## config.mk

```make
export PLATFORM = ihp-sg13g2
export DESIGN_NAME = uart_tx_fifo
export DESIGN_NICKNAME = d
export VERILOG_FILES = /design/src/rtl/uart_tx_fifo.sv
export SDC_FILE = /design/constraint.sdc
export NUM_CORES = 1
export LEC_CHECK = 0
export ABC_CLOCK_PERIOD_IN_PS = 1100
export BUFFER_PORTS_ARGS = -buffer_cell sg13g2_buf_2
export CORE_ASPECT_RATIO = 1.4
export CORE_MARGIN = 25
export CORE_UTILIZATION = 55
export DETAILED_ROUTE_END_ITERATION = 7
export PLACE_DENSITY = 0.77
export SLEW_MARGIN = 20
export SYNTH_ARGS = -nofsm -noshare
export SYNTH_HDL_FRONTEND = slang
export SYNTH_SLANG_ARGS = --single-unit
```

## constraint.sdc

```tcl
create_clock -name clk -period 1.1 [get_ports clk]
set_input_delay 0.11 -clock clk [delete_from_list [all_inputs] [get_ports clk]]
set_output_delay 0.11 -clock clk [all_outputs]
set_load 0.05 [all_outputs]
```

## src/rtl/uart_tx_fifo.sv

```systemverilog
// Byte FIFO between uart_rx and uart_tx in the UART echo path.
// Buffers received bytes and hands them to uart_tx one at a time over the
// start_send/done handshake, so a burst arriving while uart_tx is busy is kept.
// DEPTH must be a power of two and at least 2; AW is derived from it.
module uart_tx_fifo #(
    parameter int unsigned DEPTH = 16,
    localparam int unsigned AW = $clog2(DEPTH)
) (
    input  logic          clk,
    input  logic          rst,
    input  logic [7:0]    wr_data,
    input  logic          wr_en,
    output logic          full,
    output logic          empty,
    output logic [AW:0]   count,
    output logic          overflow,
    output logic [7:0]    tx_byte,
    output logic          start_send,
    input  logic          tx_done
);

    localparam int unsigned CW = AW + 1;

    typedef enum logic [1:0] {
        IDLE = 2'd0,
        SEND = 2'd1,
        WAIT = 2'd2
    } state_t;

    state_t         state_q, state_d;
    logic [AW-1:0]  wr_ptr_q, wr_ptr_d;
    logic [AW-1:0]  rd_ptr_q, rd_ptr_d;
    logic [CW-1:0]  count_q, count_d;
    logic           overflow_q, overflow_d;
    logic [7:0]     tx_byte_q, tx_byte_d;
    logic [7:0]     mem_q [DEPTH];

    logic           wr_accept;
    logic           pop;

    // Status flags come straight from the registered count, so a pop in the
    // same cycle never makes room for a write into a full FIFO.
    assign full       = (count_q == CW'(DEPTH));
    assign empty      = (count_q == '0);
    assign count      = count_q;
    assign overflow   = overflow_q;
    assign tx_byte    = tx_byte_q;
    assign start_send = (state_q == SEND);

    // Write path, pop, occupancy and feeder next-state logic.
    always_comb begin
        wr_accept  = wr_en && !full;
        pop        = 1'b0;
        state_d    = state_q;
        wr_ptr_d   = wr_ptr_q;
        rd_ptr_d   = rd_ptr_q;
        overflow_d = overflow_q;
        tx_byte_d  = tx_byte_q;

        if (wr_accept) begin
            wr_ptr_d = wr_ptr_q + AW'(1);
        end
        if (wr_en && full) begin
            overflow_d = 1'b1;
        end

        case (state_q)
            IDLE: begin
                if (!empty) begin
                    pop       = 1'b1;
                    tx_byte_d = mem_q[rd_ptr_q];
                    rd_ptr_d  = rd_ptr_q + AW'(1);
                    state_d   = SEND;
                end
            end
            SEND: begin
                state_d = WAIT;
            end
            WAIT: begin
                if (tx_done) begin
                    state_d = IDLE;
                end
            end
            default: begin
                state_d = IDLE;
            end
        endcase

        count_d = count_q + CW'(wr_accept) - CW'(pop);
    end

    // Control and status registers; reset abandons any queued bytes and any
    // outstanding wait for tx_done.
    always_ff @(posedge clk or posedge rst) begin
        if (rst) begin
            state_q    <= IDLE;
            wr_ptr_q   <= '0;
            rd_ptr_q   <= '0;
            count_q    <= '0;
            overflow_q <= 1'b0;
            tx_byte_q  <= 8'h00;
        end else begin
            state_q    <= state_d;
            wr_ptr_q   <= wr_ptr_d;
            rd_ptr_q   <= rd_ptr_d;
            count_q    <= count_d;
            overflow_q <= overflow_d;
            tx_byte_q  <= tx_byte_d;
        end
    end

    // Storage array; contents are not reset.
    always_ff @(posedge clk) begin
        if (wr_accept) begin
            mem_q[wr_ptr_q] <= wr_data;
        end
    end

endmodule

```

## ihp-sg13g2_excerpts/config.mk

```make
# Excerpt of ihp-sg13g2/config.mk
# A value set with ?= is a default, which the design's own settings replace.
export DONT_USE_CELLS += \
sg13g2_lgcp_1 \
sg13g2_sighold \
sg13g2_slgcp_1 \
sg13g2_dfrbp_2
export IO_PLACER_V ?= Metal2
export IO_PLACER_H ?= Metal3
export CORE_MARGIN ?= 17.5
export PLACE_DENSITY ?= 0.65
export MIN_ROUTING_LAYER    ?= Metal2
export MAX_ROUTING_LAYER    ?= Metal5
```

## ihp-sg13g2_excerpts/tech.lef

```lef
# Excerpt of ihp-sg13g2/lef/sg13g2_tech.lef
LAYER Metal2
  TYPE ROUTING ;
  DIRECTION VERTICAL ;
  PITCH 0.48 ;
  WIDTH 0.20 ;
END Metal2
LAYER Metal3
  TYPE ROUTING ;
  DIRECTION HORIZONTAL ;
  PITCH 0.42 ;
  WIDTH 0.20 ;
END Metal3
LAYER Metal4
  TYPE ROUTING ;
  DIRECTION VERTICAL ;
  PITCH 0.48 ;
  WIDTH 0.20 ;
END Metal4
LAYER Metal5
  TYPE ROUTING ;
  DIRECTION HORIZONTAL ;
  PITCH 0.42 ;
  WIDTH 0.20 ;
END Metal5
# Excerpt of ihp-sg13g2/lef/sg13g2_stdcell.lef
SITE CoreSite
  CLASS CORE ;
  SIZE 0.48 BY 3.78 ;
END CoreSite
```

## ihp-sg13g2_excerpts/setRC.tcl

```tcl
# Excerpt of ihp-sg13g2/setRC.tcl
# Resistance in kohm and capacitance in pF, per um of wire. Final timing uses extracted values instead.
set_layer_rc -layer Metal2 -resistance 2.53519E-03 -capacitance 1.69121E-04
set_layer_rc -layer Metal3 -resistance 1.54329E-03 -capacitance 1.82832E-04
set_layer_rc -layer Metal4 -resistance 6.31424E-04 -capacitance 1.66454E-04
set_layer_rc -layer Metal5 -resistance 6.84051E-04 -capacitance 8.57431E-05
set_wire_rc -signal -resistance 2.07259E-03 -capacitance 1.73072E-04
set_wire_rc -clock -resistance 2.48603E-03 -capacitance 1.44812E-04
```

## ihp-sg13g2_excerpts/cells.lib

```liberty
/* An excerpt, not the whole library; the values are those that the flow read. It holds, for a
   selection of cell families, the type with the most instances after synthesis of the first run.
   Some cells of the worst setup path after synthesis of the first run are included. Some of that
   path's arcs have their delay table, in full. Other cells, attributes and tables are omitted. */
/* ihp-sg13g2/lib/sg13g2_stdcell_typ_1p20V_25C.lib */
library (sg13g2_stdcell_typ_1p20V_25C) {
  delay_model : table_lookup;
  capacitive_load_unit (1,pf);
  leakage_power_unit : "1pW";
  time_unit : "1ns";
  voltage_unit : "1V";
  input_threshold_pct_fall : 50;
  input_threshold_pct_rise : 50;
  nom_temperature : 25;
  nom_voltage : 1.2;
  output_threshold_pct_fall : 50;
  output_threshold_pct_rise : 50;
  slew_lower_threshold_pct_fall : 20;
  slew_lower_threshold_pct_rise : 20;
  slew_upper_threshold_pct_fall : 80;
  slew_upper_threshold_pct_rise : 80;
  operating_conditions (sg13g2_stdcell_typ_1p20V_25C) {
    process : 1;
    temperature : 25;
    voltage : 1.2;
  }
  lu_table_template (TIMING_DELAY_7x7ds1) {
    variable_1 : input_net_transition;
    variable_2 : total_output_net_capacitance;
  }
  cell (sg13g2_buf_1) {
    area : 7.2576;
    cell_leakage_power : 110.317;
    pin (X) {
      direction : "output";
      function : "A";
    }
    pin (A) {
      direction : "input";
      capacitance : 0.00226339;
    }
  }
  cell (sg13g2_dfrbpq_1) {
    area : 48.9888;
    cell_leakage_power : 510.516;
    pin (Q) {
      direction : "output";
      function : "IQ";
      timing () {
        related_pin : "CLK";
        timing_sense : non_unate;
        timing_type : rising_edge;
        cell_fall (TIMING_DELAY_7x7ds1) {
          index_1 ("0.0186, 0.0966, 0.174, 0.3294, 0.6408, 1.263, 2.5074");
          index_2 ("0.001, 0.0234, 0.039, 0.0648, 0.108, 0.18, 0.3");
          values ( \
            "0.154285, 0.209118, 0.243731, 0.300859, 0.396453, 0.555453, 0.820278", \
            "0.191894, 0.246853, 0.281603, 0.338701, 0.434144, 0.593605, 0.857955", \
            "0.217177, 0.272107, 0.306819, 0.363899, 0.459339, 0.618299, 0.883161", \
            "0.253708, 0.308658, 0.343414, 0.400468, 0.495945, 0.654813, 0.919667", \
            "0.304544, 0.359502, 0.394272, 0.451322, 0.546755, 0.705678, 0.97054", \
            "0.373717, 0.428682, 0.463415, 0.520528, 0.615938, 0.774976, 1.03977", \
            "0.460282, 0.51517, 0.549932, 0.607023, 0.702482, 0.861511, 1.12629" \
          );
        }
      }
    }
    pin (CLK) {
      direction : "input";
      capacitance : 0.00276968;
    }
    pin (D) {
      direction : "input";
      capacitance : 0.00141962;
    }
    pin (RESET_B) {
      direction : "input";
      capacitance : 0.00508666;
    }
    ff (IQ,IQN) {
      clear : "RESET_B'";
      clocked_on : "CLK";
      next_state : "D";
    }
  }
  cell (sg13g2_mux2_1) {
    area : 18.144;
    cell_leakage_power : 246.339;
    pin (X) {
      direction : "output";
      function : "(!S*A0)+(S*A1)";
    }
    pin (A0) {
      direction : "input";
      capacitance : 0.00278055;
    }
    pin (A1) {
      direction : "input";
      capacitance : 0.00288461;
    }
    pin (S) {
      direction : "input";
      capacitance : 0.00505031;
    }
  }
  cell (sg13g2_nand3_1) {
    area : 9.072;
    cell_leakage_power : 87.1848;
    pin (Y) {
      direction : "output";
      function : "!(A*B*C)";
    }
    pin (A) {
      direction : "input";
      capacitance : 0.00287977;
    }
    pin (B) {
      direction : "input";
      capacitance : 0.00300949;
    }
    pin (C) {
      direction : "input";
      capacitance : 0.00297917;
    }
  }
  cell (sg13g2_nor2_1) {
    area : 7.2576;
    pin (Y) {
      direction : "output";
      function : "!(A+B)";
      timing () {
        related_pin : "B";
        timing_sense : negative_unate;
        timing_type : combinational;
        cell_rise (TIMING_DELAY_7x7ds1) {
          index_1 ("0.0186, 0.0966, 0.174, 0.3294, 0.6408, 1.263, 2.5074");
          index_2 ("0.001, 0.0234, 0.039, 0.0648, 0.108, 0.18, 0.3");
          values ( \
            "0.0354437, 0.167884, 0.257977, 0.406183, 0.654438, 1.06774, 1.75696", \
            "0.0583183, 0.203188, 0.293381, 0.442158, 0.690831, 1.10461, 1.79402", \
            "0.0706742, 0.236449, 0.327929, 0.476635, 0.725244, 1.14, 1.82824", \
            "0.0875366, 0.294866, 0.395804, 0.54924, 0.798443, 1.21217, 1.90141", \
            "0.110238, 0.382659, 0.507416, 0.682432, 0.944948, 1.36212, 2.05097", \
            "0.139966, 0.503209, 0.664244, 0.885028, 1.19355, 1.64636, 2.34522", \
            "0.178398, 0.659607, 0.878351, 1.16965, 1.5666, 2.11326, 2.89652" \
          );
        }
      }
    }
    pin (A) {
      direction : "input";
      capacitance : 0.00304068;
    }
    pin (B) {
      direction : "input";
      capacitance : 0.00291906;
    }
  }
  cell (sg13g2_or4_1) {
    area : 14.5152;
    pin (X) {
      direction : "output";
      function : "(A+B+C+D)";
      timing () {
        related_pin : "A";
        timing_sense : positive_unate;
        timing_type : combinational;
        cell_fall (TIMING_DELAY_7x7ds1) {
          index_1 ("0.0186, 0.0966, 0.174, 0.3294, 0.6408, 1.263, 2.5074");
          index_2 ("0.001, 0.0234, 0.039, 0.0648, 0.108, 0.18, 0.3");
          values ( \
            "0.186325, 0.273292, 0.314355, 0.376627, 0.47518, 0.635858, 0.90263", \
            "0.21251, 0.299456, 0.341238, 0.403, 0.501472, 0.662333, 0.928837", \
            "0.231399, 0.318971, 0.360401, 0.422785, 0.520952, 0.681753, 0.948369", \
            "0.259576, 0.349301, 0.391453, 0.454151, 0.552887, 0.713769, 0.980452", \
            "0.297874, 0.392412, 0.436033, 0.500334, 0.599201, 0.760749, 1.0277", \
            "0.342544, 0.448359, 0.494647, 0.560988, 0.661532, 0.823234, 1.09098", \
            "0.390952, 0.517973, 0.570618, 0.642783, 0.748923, 0.912335, 1.18113" \
          );
        }
      }
    }
    pin (A) {
      direction : "input";
      capacitance : 0.00258785;
    }
    pin (B) {
      direction : "input";
      capacitance : 0.00249715;
    }
    pin (C) {
      direction : "input";
      capacitance : 0.00246439;
    }
    pin (D) {
      direction : "input";
      capacitance : 0.00238229;
    }
  }
}
```

== Cells and area after synthesis of the first run, for the excerpt's cell types ==
Cells by type
  dfrbpq_1: count 152, total area 7446.3 um^2
  mux2_1: count 138, total area 2503.9 um^2
  buf_1: count 27, total area 196.0 um^2
  nand3_1: count 12, total area 108.9 um^2
  nor2_1: count 7, total area 50.8 um^2
  or4_1: count 1, total area 14.5 um^2
  other types (25): count 126, total area 2627.2 um^2
  total: count 463, total area 12947.5 um^2

== Slew, load and delay along the worst setup path after synthesis of the first run ==
No wires, ideal clock.
Launch
  kind: reg-to-reg
  launch clock arrival: 0.0000 ns
Arc by arc
  dfrbpq_1: arc CLK to Q, edge in and out rise to fall, slew at the input 0.0000 ns, load capacitance 0.0584 pF, arc delay 0.2777 ns
  buf_8: arc A to X, edge in and out fall to fall, slew at the input 0.1830 ns, load capacitance 0.0292 pF, arc delay 0.1375 ns
  or4_1: arc A to X, edge in and out fall to fall, slew at the input 0.0330 ns, load capacitance 0.0036 pF, arc delay 0.2010 ns
  buf_4: arc A to X, edge in and out fall to fall, slew at the input 0.0465 ns, load capacitance 0.0138 pF, arc delay 0.0848 ns
  nor2_1: arc B to Y, edge in and out fall to rise, slew at the input 0.0267 ns, load capacitance 0.0530 pF, arc delay 0.3424 ns
  a221oi_1: arc A2 to Y, edge in and out rise to fall, slew at the input 0.4453 ns, load capacitance 0.0051 pF, arc delay 0.1938 ns
  xnor2_1: arc B to Y, edge in and out fall to fall, slew at the input 0.1330 ns, load capacitance 0.0014 pF, arc delay 0.1156 ns
End of the path
  arrival time: 1.3527 ns
  required time: 0.9770 ns
  path slack: -0.3757 ns

==> results_dict.tcl, run 1 <==
set metrics [dict create \
    status "finished, violations left" \
    violations "fanout limit, setup timing" \
    synth_area_leaders "dfrbpq_1, mux2_1, mux4_1" \
    globalRoutemetal3Util 0.110 \
    yosysUniqueCellTypes 31 \
    yosysSeqAreaShare 0.575 \
    final_area_mm2 0.0167 \
    top_usage_layer "Metal2" \
    finalWirelength_um 23600 \
    clock.fmax_mhz 848 \
    clkPwrFrac 0.240 \
    power_frac_comb 0.284 \
    clock_sinks 152 \
    die_h_um 232 \
    grt_max_degree 17 \
    synth_ff_type "dfrbpq_1" \
    initial_utilization 0.564 \
    die_x_um 180 \
    portBuffers 28 \
    clkLatencyLatePin_ns 0.37 \
    worst-path-max-fanout 3 \
    gr-total-overflow 0 \
    required_ns 0.99 \
    drive_gt1_frac 0.209 \
    design.die.area_mm2 0.0416 \
    cpPeakStageDelay_ns 0.22 \
    grt_pass1_wl_um 36300 \
    drc 0 \
    drt_iter0_markers 318 \
    clk_pin_slew_ns 0.02 \
    areaGrowthSynthToFinish_pct 29.2 \
    finalSetupViolCount 132 \
    syn_inst 463 \
    relSlewSlack 0.892 \
    taps 0 \
    rows 47 \
    numCtsBuffers 49 \
    cts_buffer_depth 3 \
    finalCritPeriodShare 1.07 \
    slowest_stage "or4_1" \
    final_nets 735 \
    p_sw_frac 0.225 \
    p_leak_nw 552 \
    path_cells "or4_1 -> buf_2 -> nor2_2 -> buf_8" \
    dpl.cell_count 649 \
    synth_compound_area_frac 0.0127 \
    internal-power_mw 20.0 \
    synth-simple-area-share 0.0385 \
    tightest_slew_ns 0.271 \
    seq_power_share 0.476 \
    place_congestion 0.464 \
    post-route-min-period_ns 1.18 \
    pin_count 29 \
    core_area_mm2 0.0229 \
    grt_use_metal4 0.00296 \
    htree_levels 5 \
    grt_pass1_vias 4796 \
    cts-root-buf "buf_8" \
    synth_top_cell_by_area "dfrbpq_1" \
    fin_ws_ns -0.0796 \
    hold_viol_final 0 \
    synth.area.mux_share 0.311 \
    synth_area_per_cell_um2 28.0 \
    switching_power_mw 5.79 \
    synth_xor_area_frac 0.0112 \
    drv_cap 0 \
    netlist_area_mm2 0.0129 \
    ir_drop_mv 12.7 \
    hp-class "input pin to asynchronous set/reset pin" \
    cts_tree "built" \
    antenna_found_initial 0 \
    rsz0062_at_grt "true" \
    routed-via-count 4517 \
    ys_ff_latch 152 \
    drv_slew 0 \
    wl_per_cell_um 32.4 \
    worst_setup_path_start_kind "register" \
    antenna_left 0 \
    track_usage 0.0791 \
    cellPowerDensity_mw_per_mm2 1540 \
    dr.pass1.iters 5 \
    placed_area_mm2 0.0147 \
    arrival_ns 1.07 \
    endpoint_kind "output port" \
    routed_via_density 6.20 \
    grt_util_metal2 0.214 \
    yosys.area.top_type_share 0.575 \
    critPathKind "register to output port" \
    antenna_cells 0 \
    synth_warnings 1 \
    synth_comb_area_leader "multiplexers" \
    skew_ns 0.00577 \
    tns_ns -4.83 \
    dp_hpwl_um 16400 \
    fin_total_pwr_mw 25.8 \
    finalNonFillerCells 729 \
    drv_fanout 1 \
]
==> layout by cell type (no fill, tap or decap), drive strengths merged, types with 5 or more instances in the layout <==
master	instances
xnor2	9
mux4	40
tiehi	128
nand3	12
nor3	5
nor2b	5
mux2	138
inv	13
dlygate4sd3	10
nand2	5
dfrbpq	152
nor2	7
buf	175
==> kinds of logic after synthesis <==
group,after synthesis
buf+inv,59
other cells,1
flops,152
mux,178
simple gates,49
xor+xnor,10
compound gates,14
==> cells in the mapped netlist (2+ instances only) <==
master	count
a21o_1	4
nor2_1	7
o21ai_1	2
nor3_1	4
nor4_2	2
a21oi_1	3
dfrbpq_1	152
and4_1	4
inv_1	5
xnor2_1	9
nand3_1	12
buf_1	27
mux2_1	138
a221oi_1	3
nand4_1	3
buf_2	9
buf_8	10
mux4_1	40
buf_4	8
nor2b_1	5
nor4_1	2
nand2_1	5
==> sequential cells by signal, summed over array words and instances, names as in the netlist <==
register  count
count         5
mem_q       128
overflow      1
rd_ptr_q      4
state_q       2
tx_byte       8
wr_ptr_q      4
==> power by group through the flow <==
stage                     combinational, mW  sequential (mW)  clock, mW
after floorplan                        5.16             12.2          0
after global routing                   7.79             12.5       6.50
after global placement                 6.84             12.2          0
after detailed placement               6.99             12.3          0
after CTS                              7.15             12.2       6.23
final                                  7.33             12.3       6.19
==> worst max-delay path: cells and delay by family (launching register included) <==
| family | cells | cell delay, ns |
|---|---|---|
| and+or+nand+nor | 2 | 0.31 |
| buffers and inverters | 2 | 0.22 |
| DFF | 1 | 0.19 |
==> path summary, 6_finish.rpt <==
path                               endpoint      from  slack (ns)  cells after the start
worst max-delay path                   full  count[1]       -0.08                      4
worst min-delay path             tx_byte[3]       rst        0.18                      2
worst max register to register  mem_q[3][1]  count[3]       -0.08                      6
worst min register to register     overflow  overflow        0.29                      1
max in group asynchronous       wr_ptr_q[3]       rst        0.73                      3
min in group clk                   overflow  overflow        0.29                      1
==> per-layer routing <==
metal | wire length [um] | part of all wire
Metal2 | 13600 | 0.58
Metal3 | 9150 | 0.39
Metal4 | 833 | 0.035
Metal5 | 34 | 0.0014
==> final cells by class <==
cell class,instances,area (um^2)
sequential,152,7460
fill,855,6210
multi-input combinational,251,4900
timing repair buffer,136,1870
clock buffer,49,1500
tie,128,929
clock inverter,8,43.5
inverter,5,27.2
==> per-stage QoR <==
step / setup WS (ns) / utilization / hold WS [ns]
finish: -0.0796 / 0.729 / 0.178
detailed placement: -0.0553 / 0.641 / 0.282
global route: -0.151 / 0.729 / 0.173
floorplan: -0.155 / - / 0.235
CTS: -0.0831 / 0.723 / 0.184
global placement: 0.00906 / 0.641 / 0.276
==> what timing repair did <==
item	in CTS	in global routing
hold endpoints to repair	31	0
setup endpoints to repair	93	149
gates resized for setup	19	16
hold buffers	10	0
pin swaps	5	2
setup buffers	8	7
(Power assumes the default switching activity.)
==> inputs of run 2 (changes only) <==
SKIP_LAST_GASP = 1   (was default)
==> results_dict.tcl, run 2 (synthesis gave the netlist of run 1 again) <==
set metrics [dict create \
    pin_count 29 \
    portBuffers 28 \
    arrival_ns 1.07 \
    routed_via_density 6.17 \
    drv_cap 0 \
    cellPowerDensity_mw_per_mm2 1540 \
    hp-class "input pin to asynchronous set/reset pin" \
    grt_max_degree 17 \
    rsz0062_at_grt "true" \
    drv_fanout 1 \
    clock.fmax_mhz 849 \
    dpl.cell_count 649 \
    grt_pass1_vias 4793 \
    finalSetupViolCount 92 \
    endpoint_kind "output port" \
    whs_ns 0.180 \
    antenna_cells 0 \
    tightest_slew_ns 0.275 \
    regMostFlops "mem_q" \
    wl_per_cell_um 32.4 \
    core_area_mm2 0.0229 \
    drc 0 \
    clock_sinks 152 \
    crit-reg2reg-launch "count[1]" \
    design.die.area_mm2 0.0416 \
    path_cells "or4_1 -> buf_2 -> nor2_2 -> buf_8" \
    track_usage 0.0789 \
    worst_setup_path_start_kind "register" \
    fin_total_pwr_mw 25.8 \
    clkLatencyLatePin_ns 0.37 \
    place_congestion 0.464 \
    dp_hpwl_um 16400 \
    drive_gt1_frac 0.204 \
    p_leak_nw 553 \
    reg2reg_slack_ns -0.05 \
    largest_reg_flops 128 \
    critPathKind "register to output port" \
    worst-path-max-fanout 3 \
    die_x_um 180 \
    post-route-min-period_ns 1.18 \
    dr.pass1.iters 5 \
    utilization 0.729 \
    htree_levels 5 \
    clk_pin_slew_ns 0.02 \
    r2r_cells 7 \
    drt_iter0_markers 315 \
    relSlewSlack 0.890 \
    grt_pass1_wl_um 36300 \
    status "finished, violations left" \
    required_ns 0.99 \
    finalNonFillerCells 729 \
    slowest_stage "or4_1" \
    rows 47 \
    skew_ns 0.00581 \
    layout_common_cells "dfrbpq_1, mux2_1, tiehi, buf_8, buf_1" \
    final_common_cell "dfrbpq_1" \
    violations "fanout limit, setup timing" \
    finalCritPeriodShare 1.07 \
    gr-total-overflow 0 \
    drv_slew 0 \
    taps 0 \
    cts_buffer_depth 3 \
    final_nets 735 \
    reg2reg_to "mem_q[6][7]" \
    die_h_um 232 \
    antenna_found_initial 0 \
    antenna_left 0 \
    routed-via-count 4497 \
    cts_tree "built" \
    numCtsBuffers 49 \
    initial_utilization 0.564 \
    finalWirelength_um 23600 \
    ir_drop_mv 11.2 \
    fin_ws_ns -0.0782 \
    hold_viol_final 0 \
    cts-root-buf "buf_8" \
    areaGrowthSynthToFinish_pct 29.1 \
    cpPeakStageDelay_ns 0.22 \
]
run 2: cell types whose count changed in the layout (fill, tap and decap cells not counted):
| cell | change |
|---|---|
| buf_1 | +1 |
| buf_2 | -1 |
| nor3_1 | +1 |
| nor3_2 | -1 |
| nor4_1 | +1 |
| nor4_2 | -1 |
run 2: area by class of cell:
type | count | area [um^2]
Clock inverter | 8 | 43.5
Timing Repair Buffer | 136 | 1870
Fill cell | 854 | 6230
Inverter | 5 | 27.2
Multi-Input combinational cell | 251 | 4880
Tie cell | 128 | 929
Clock buffer | 49 | 1500
Sequential cell | 152 | 7460
run 2: how the worst max path moves through the flow:
stage / start / to / cells past startpoint
2_1_floorplan: count[1] / mem_q[6][0] / 7
3_3_place_gp: count[0] / mem_q[3][2] / 6
3_5_place_dp: wr_ptr_q[3] / mem_q[14][3] / 4
4_1_cts: count[1] / empty / 4
5_1_grt: count[3] / mem_q[3][6] / 6
6_report: count[1] / full / 4
run 2: report_power, final:
group	total (mW)	switching [mW]	internal, mW
registers	12.3	1.06	11.2
clock network	6.20	1.87	4.33
logic	7.32	2.85	4.47
run 2: per-stage QoR:
step | area, um^2 | TNS [ns] | worst slack (ns)
2_1_floorplan | 14000 | -11.82 | -0.155
3_3_place_gp | 14700 | 0 | 0.00906
3_5_place_dp | 14700 | -0.365 | -0.0553
4_1_cts | 16600 | -1.21 | -0.0831
5_1_grt | 16700 | -10.59 | -0.133
6_report | 16700 | -1.77 | -0.0782
run 2: worst max-delay path: cells and delay by family, from the launching register on:
kind,cells,cell delay [ns]
buffers and inverters,2,0.22
and+or+nand+nor,2,0.30
DFF,1,0.19
run 2: layer usage:
metal | global-route usage | up-vias | wire length [um]
Metal1 | - | 2282 | -
Metal2 | 0.213 | 2098 | 13600
Metal3 | 0.110 | 117 | 9210
Metal4 | 0.00285 | 0 | 764
Metal5 | 0 | - | 0
run 2: what timing repair did:
item / in CTS / in global routing
endpoints found under the setup margin: 93 / 149
cloned: 0 / 0
hold buffers: 10 / 0
gates resized for setup: 18 / 15
setup buffers: 8 / 6
pin swaps: 5 / 2
hold endpoints to repair: 31 / 0
==> inputs of run 3 (changes only) <==
--- a/config.mk
+++ b/config.mk
@@ -8,3 +8,3 @@
 export ABC_CLOCK_PERIOD_IN_PS = 1100
-export BUFFER_PORTS_ARGS = -buffer_cell sg13g2_buf_2
+export BUFFER_PORTS_ARGS = -buffer_cell sg13g2_buf_1
 export CORE_ASPECT_RATIO = 1.4
@@ -13,3 +13,3 @@
 export DETAILED_ROUTE_END_ITERATION = 7
-export PLACE_DENSITY = 0.77
+export PLACE_DENSITY = 0.83
 export SKIP_LAST_GASP = 1
==> constraint.sdc (replaced) <==
create_clock -name clk -period 1.1 [get_ports clk]
set_input_delay 0.22 -clock clk [delete_from_list [all_inputs] [get_ports clk]]
set_output_delay 0.22 -clock clk [all_outputs]
set_load 0.05 [all_outputs]
==> results_dict.tcl, run 3 (synthesis gave the netlist of run 1 again) <==
set metrics [dict create \
    utilization 0.718 \
    grt_pass1_vias 4890 \
    antenna_left 0 \
    holdPathStages 3 \
    final_nets 728 \
    skew_ns 0.0146 \
    clock_sinks 152 \
    critPathKind "register to output port" \
    routed_via_density 6.51 \
    initial_utilization 0.564 \
    multi_input_area_mm2 0.00488 \
    reg2reg_slack_ns -0.19 \
    grt_use_metal4 0.00633 \
    finalCritPeriodShare 1.21 \
    dp_worst_setup_slack_ns -0.0833 \
    antenna_cells 0 \
    gr-total-overflow 0 \
    drv_slew 0 \
    dr.pass1.iters 5 \
    required_ns 0.88 \
    whs_ns 0.0733 \
    ir_drop_mv 11.5 \
    grt_util_metal2 0.225 \
    tns_ns -16.09 \
    drt_iter0_markers 338 \
    arrival_ns 1.11 \
    finalSetupViolCount 141 \
    antenna_found_initial 0 \
    hp-start "tx_done" \
    finalWirelength_um 25100 \
    final_common_cell "dfrbpq_1" \
    rsz0062_at_grt "true" \
    finalNonFillerCells 723 \
    regArea_mm2 0.00746 \
    track_usage 0.0819 \
    regMostFlops "mem_q" \
    placed_area_mm2 0.0145 \
    cts_buffer_depth 3 \
    fin_total_pwr_mw 26.1 \
    worst-path-max-fanout 4 \
    fillers 826 \
    status "finished, violations left" \
    routed-via-count 4709 \
    final_area_mm2 0.0165 \
    crit_family "simple AND/OR/NAND/NOR gates" \
    hp-class "input pin to register" \
    areaGrowthSynthToFinish_pct 27.2 \
    clk_pin_slew_ns 0.03 \
    drc 0 \
    cpPeakStageDelay_ns 0.25 \
    whs_endpoint "state_q[1]" \
    post-route-min-period_ns 1.33 \
    die_h_um 232 \
    rows 47 \
    place_congestion 0.475 \
    tightest_slew_ns 0.241 \
    reg2reg_to "mem_q[0][4]" \
    drv_fanout 1 \
    slowest_stage "or4_1" \
    numCtsBuffers 49 \
    relSlewSlack 0.904 \
    dp_hpwl_um 16400 \
    layout_common_cells "dfrbpq_1, mux2_1, tiehi, buf_1, buf_8" \
    drv_cap 0 \
    endpoint_kind "output port" \
    dpl.cell_count 653 \
    worst_setup_path_start_kind "register" \
    wl_per_cell_um 34.7 \
    grt_max_degree 17 \
    core_area_mm2 0.0229 \
    taps 0 \
    die_x_um 180 \
    design.die.area_mm2 0.0416 \
    portBuffers 28 \
    violations "fanout limit, setup timing" \
    cts_tree "built" \
    clkLatencyLatePin_ns 0.37 \
    crit_buf_inv 2 \
    crit-reg2reg-launch "count[3]" \
    grt_pass1_wl_um 37700 \
    pin_count 29 \
    p_leak_nw 570 \
    r2r_cells 8 \
    largest_reg_flops 128 \
    cts_hold_buf 0 \
    globalRoutemetal3Util 0.108 \
    path_cells "or4_1 -> buf_2 -> nor2_2 -> buf_8" \
    fin_ws_ns -0.229 \
    clock.fmax_mhz 753 \
    top_usage_layer "Metal2" \
    htree_levels 5 \
    hold_viol_final 0 \
    drive_gt1_frac 0.180 \
    cts-root-buf "buf_8" \
    cellPowerDensity_mw_per_mm2 1580 \
]
-- run 3: cell type report --
type,count,share of cell area
sequential,152,0.453
multi-input combinational,251,0.297
timing repair buffer,129,0.0981
clock buffer,50,0.0918
tie,128,0.0564
clock inverter,8,0.00264
inverter,5,0.00165
-- run 3: report_power, final --
part | switching (mW) | internal, mW
combinational | 3.00 | 4.46
clock | 1.92 | 4.34
sequential | 1.14 | 11.2
-- run 3: worst max path at each step --
stage             start          end  slack (ns)  cells past startpoint
5_1_grt        count[0]         full       -0.28                      4
3_3_place_gp      wr_en  mem_q[7][6]       -0.07                      7
3_5_place_dp      wr_en  mem_q[7][0]       -0.08                      7
4_1_cts        count[3]        empty       -0.22                      4
2_1_floorplan  count[1]  mem_q[6][0]       -0.15                      7
6_report       count[0]         full       -0.23                      4
-- run 3: worst reg2reg max path, stage by stage (launching register included) --
cell,delay [ns]
dfrbpq_2,0.20
buf_8,0.08
nor4_2,0.17
a21oi_2,0.17
buf_8,0.13
buf_8,0.07
nand3_1,0.06
buf_8,0.11
mux2_1,0.17
-- run 3: repair_timing --
item	4_1_cts	5_1_grt
pin swaps	3	6
setup buffers	11	4
setup endpoints to repair	112	156
gates resized for setup	34	21
gates cloned	0	0
-- run 3: per-layer routing --
metal / vias to the layer above / part of all wire / wire length [um]
Metal2: 2273 / 0.57 / 14400
Metal1: 2265 / - / -
Metal3: 169 / 0.37 / 9240
Metal5: - / 0.00092 / 23
Metal4: 2 / 0.056 / 1400
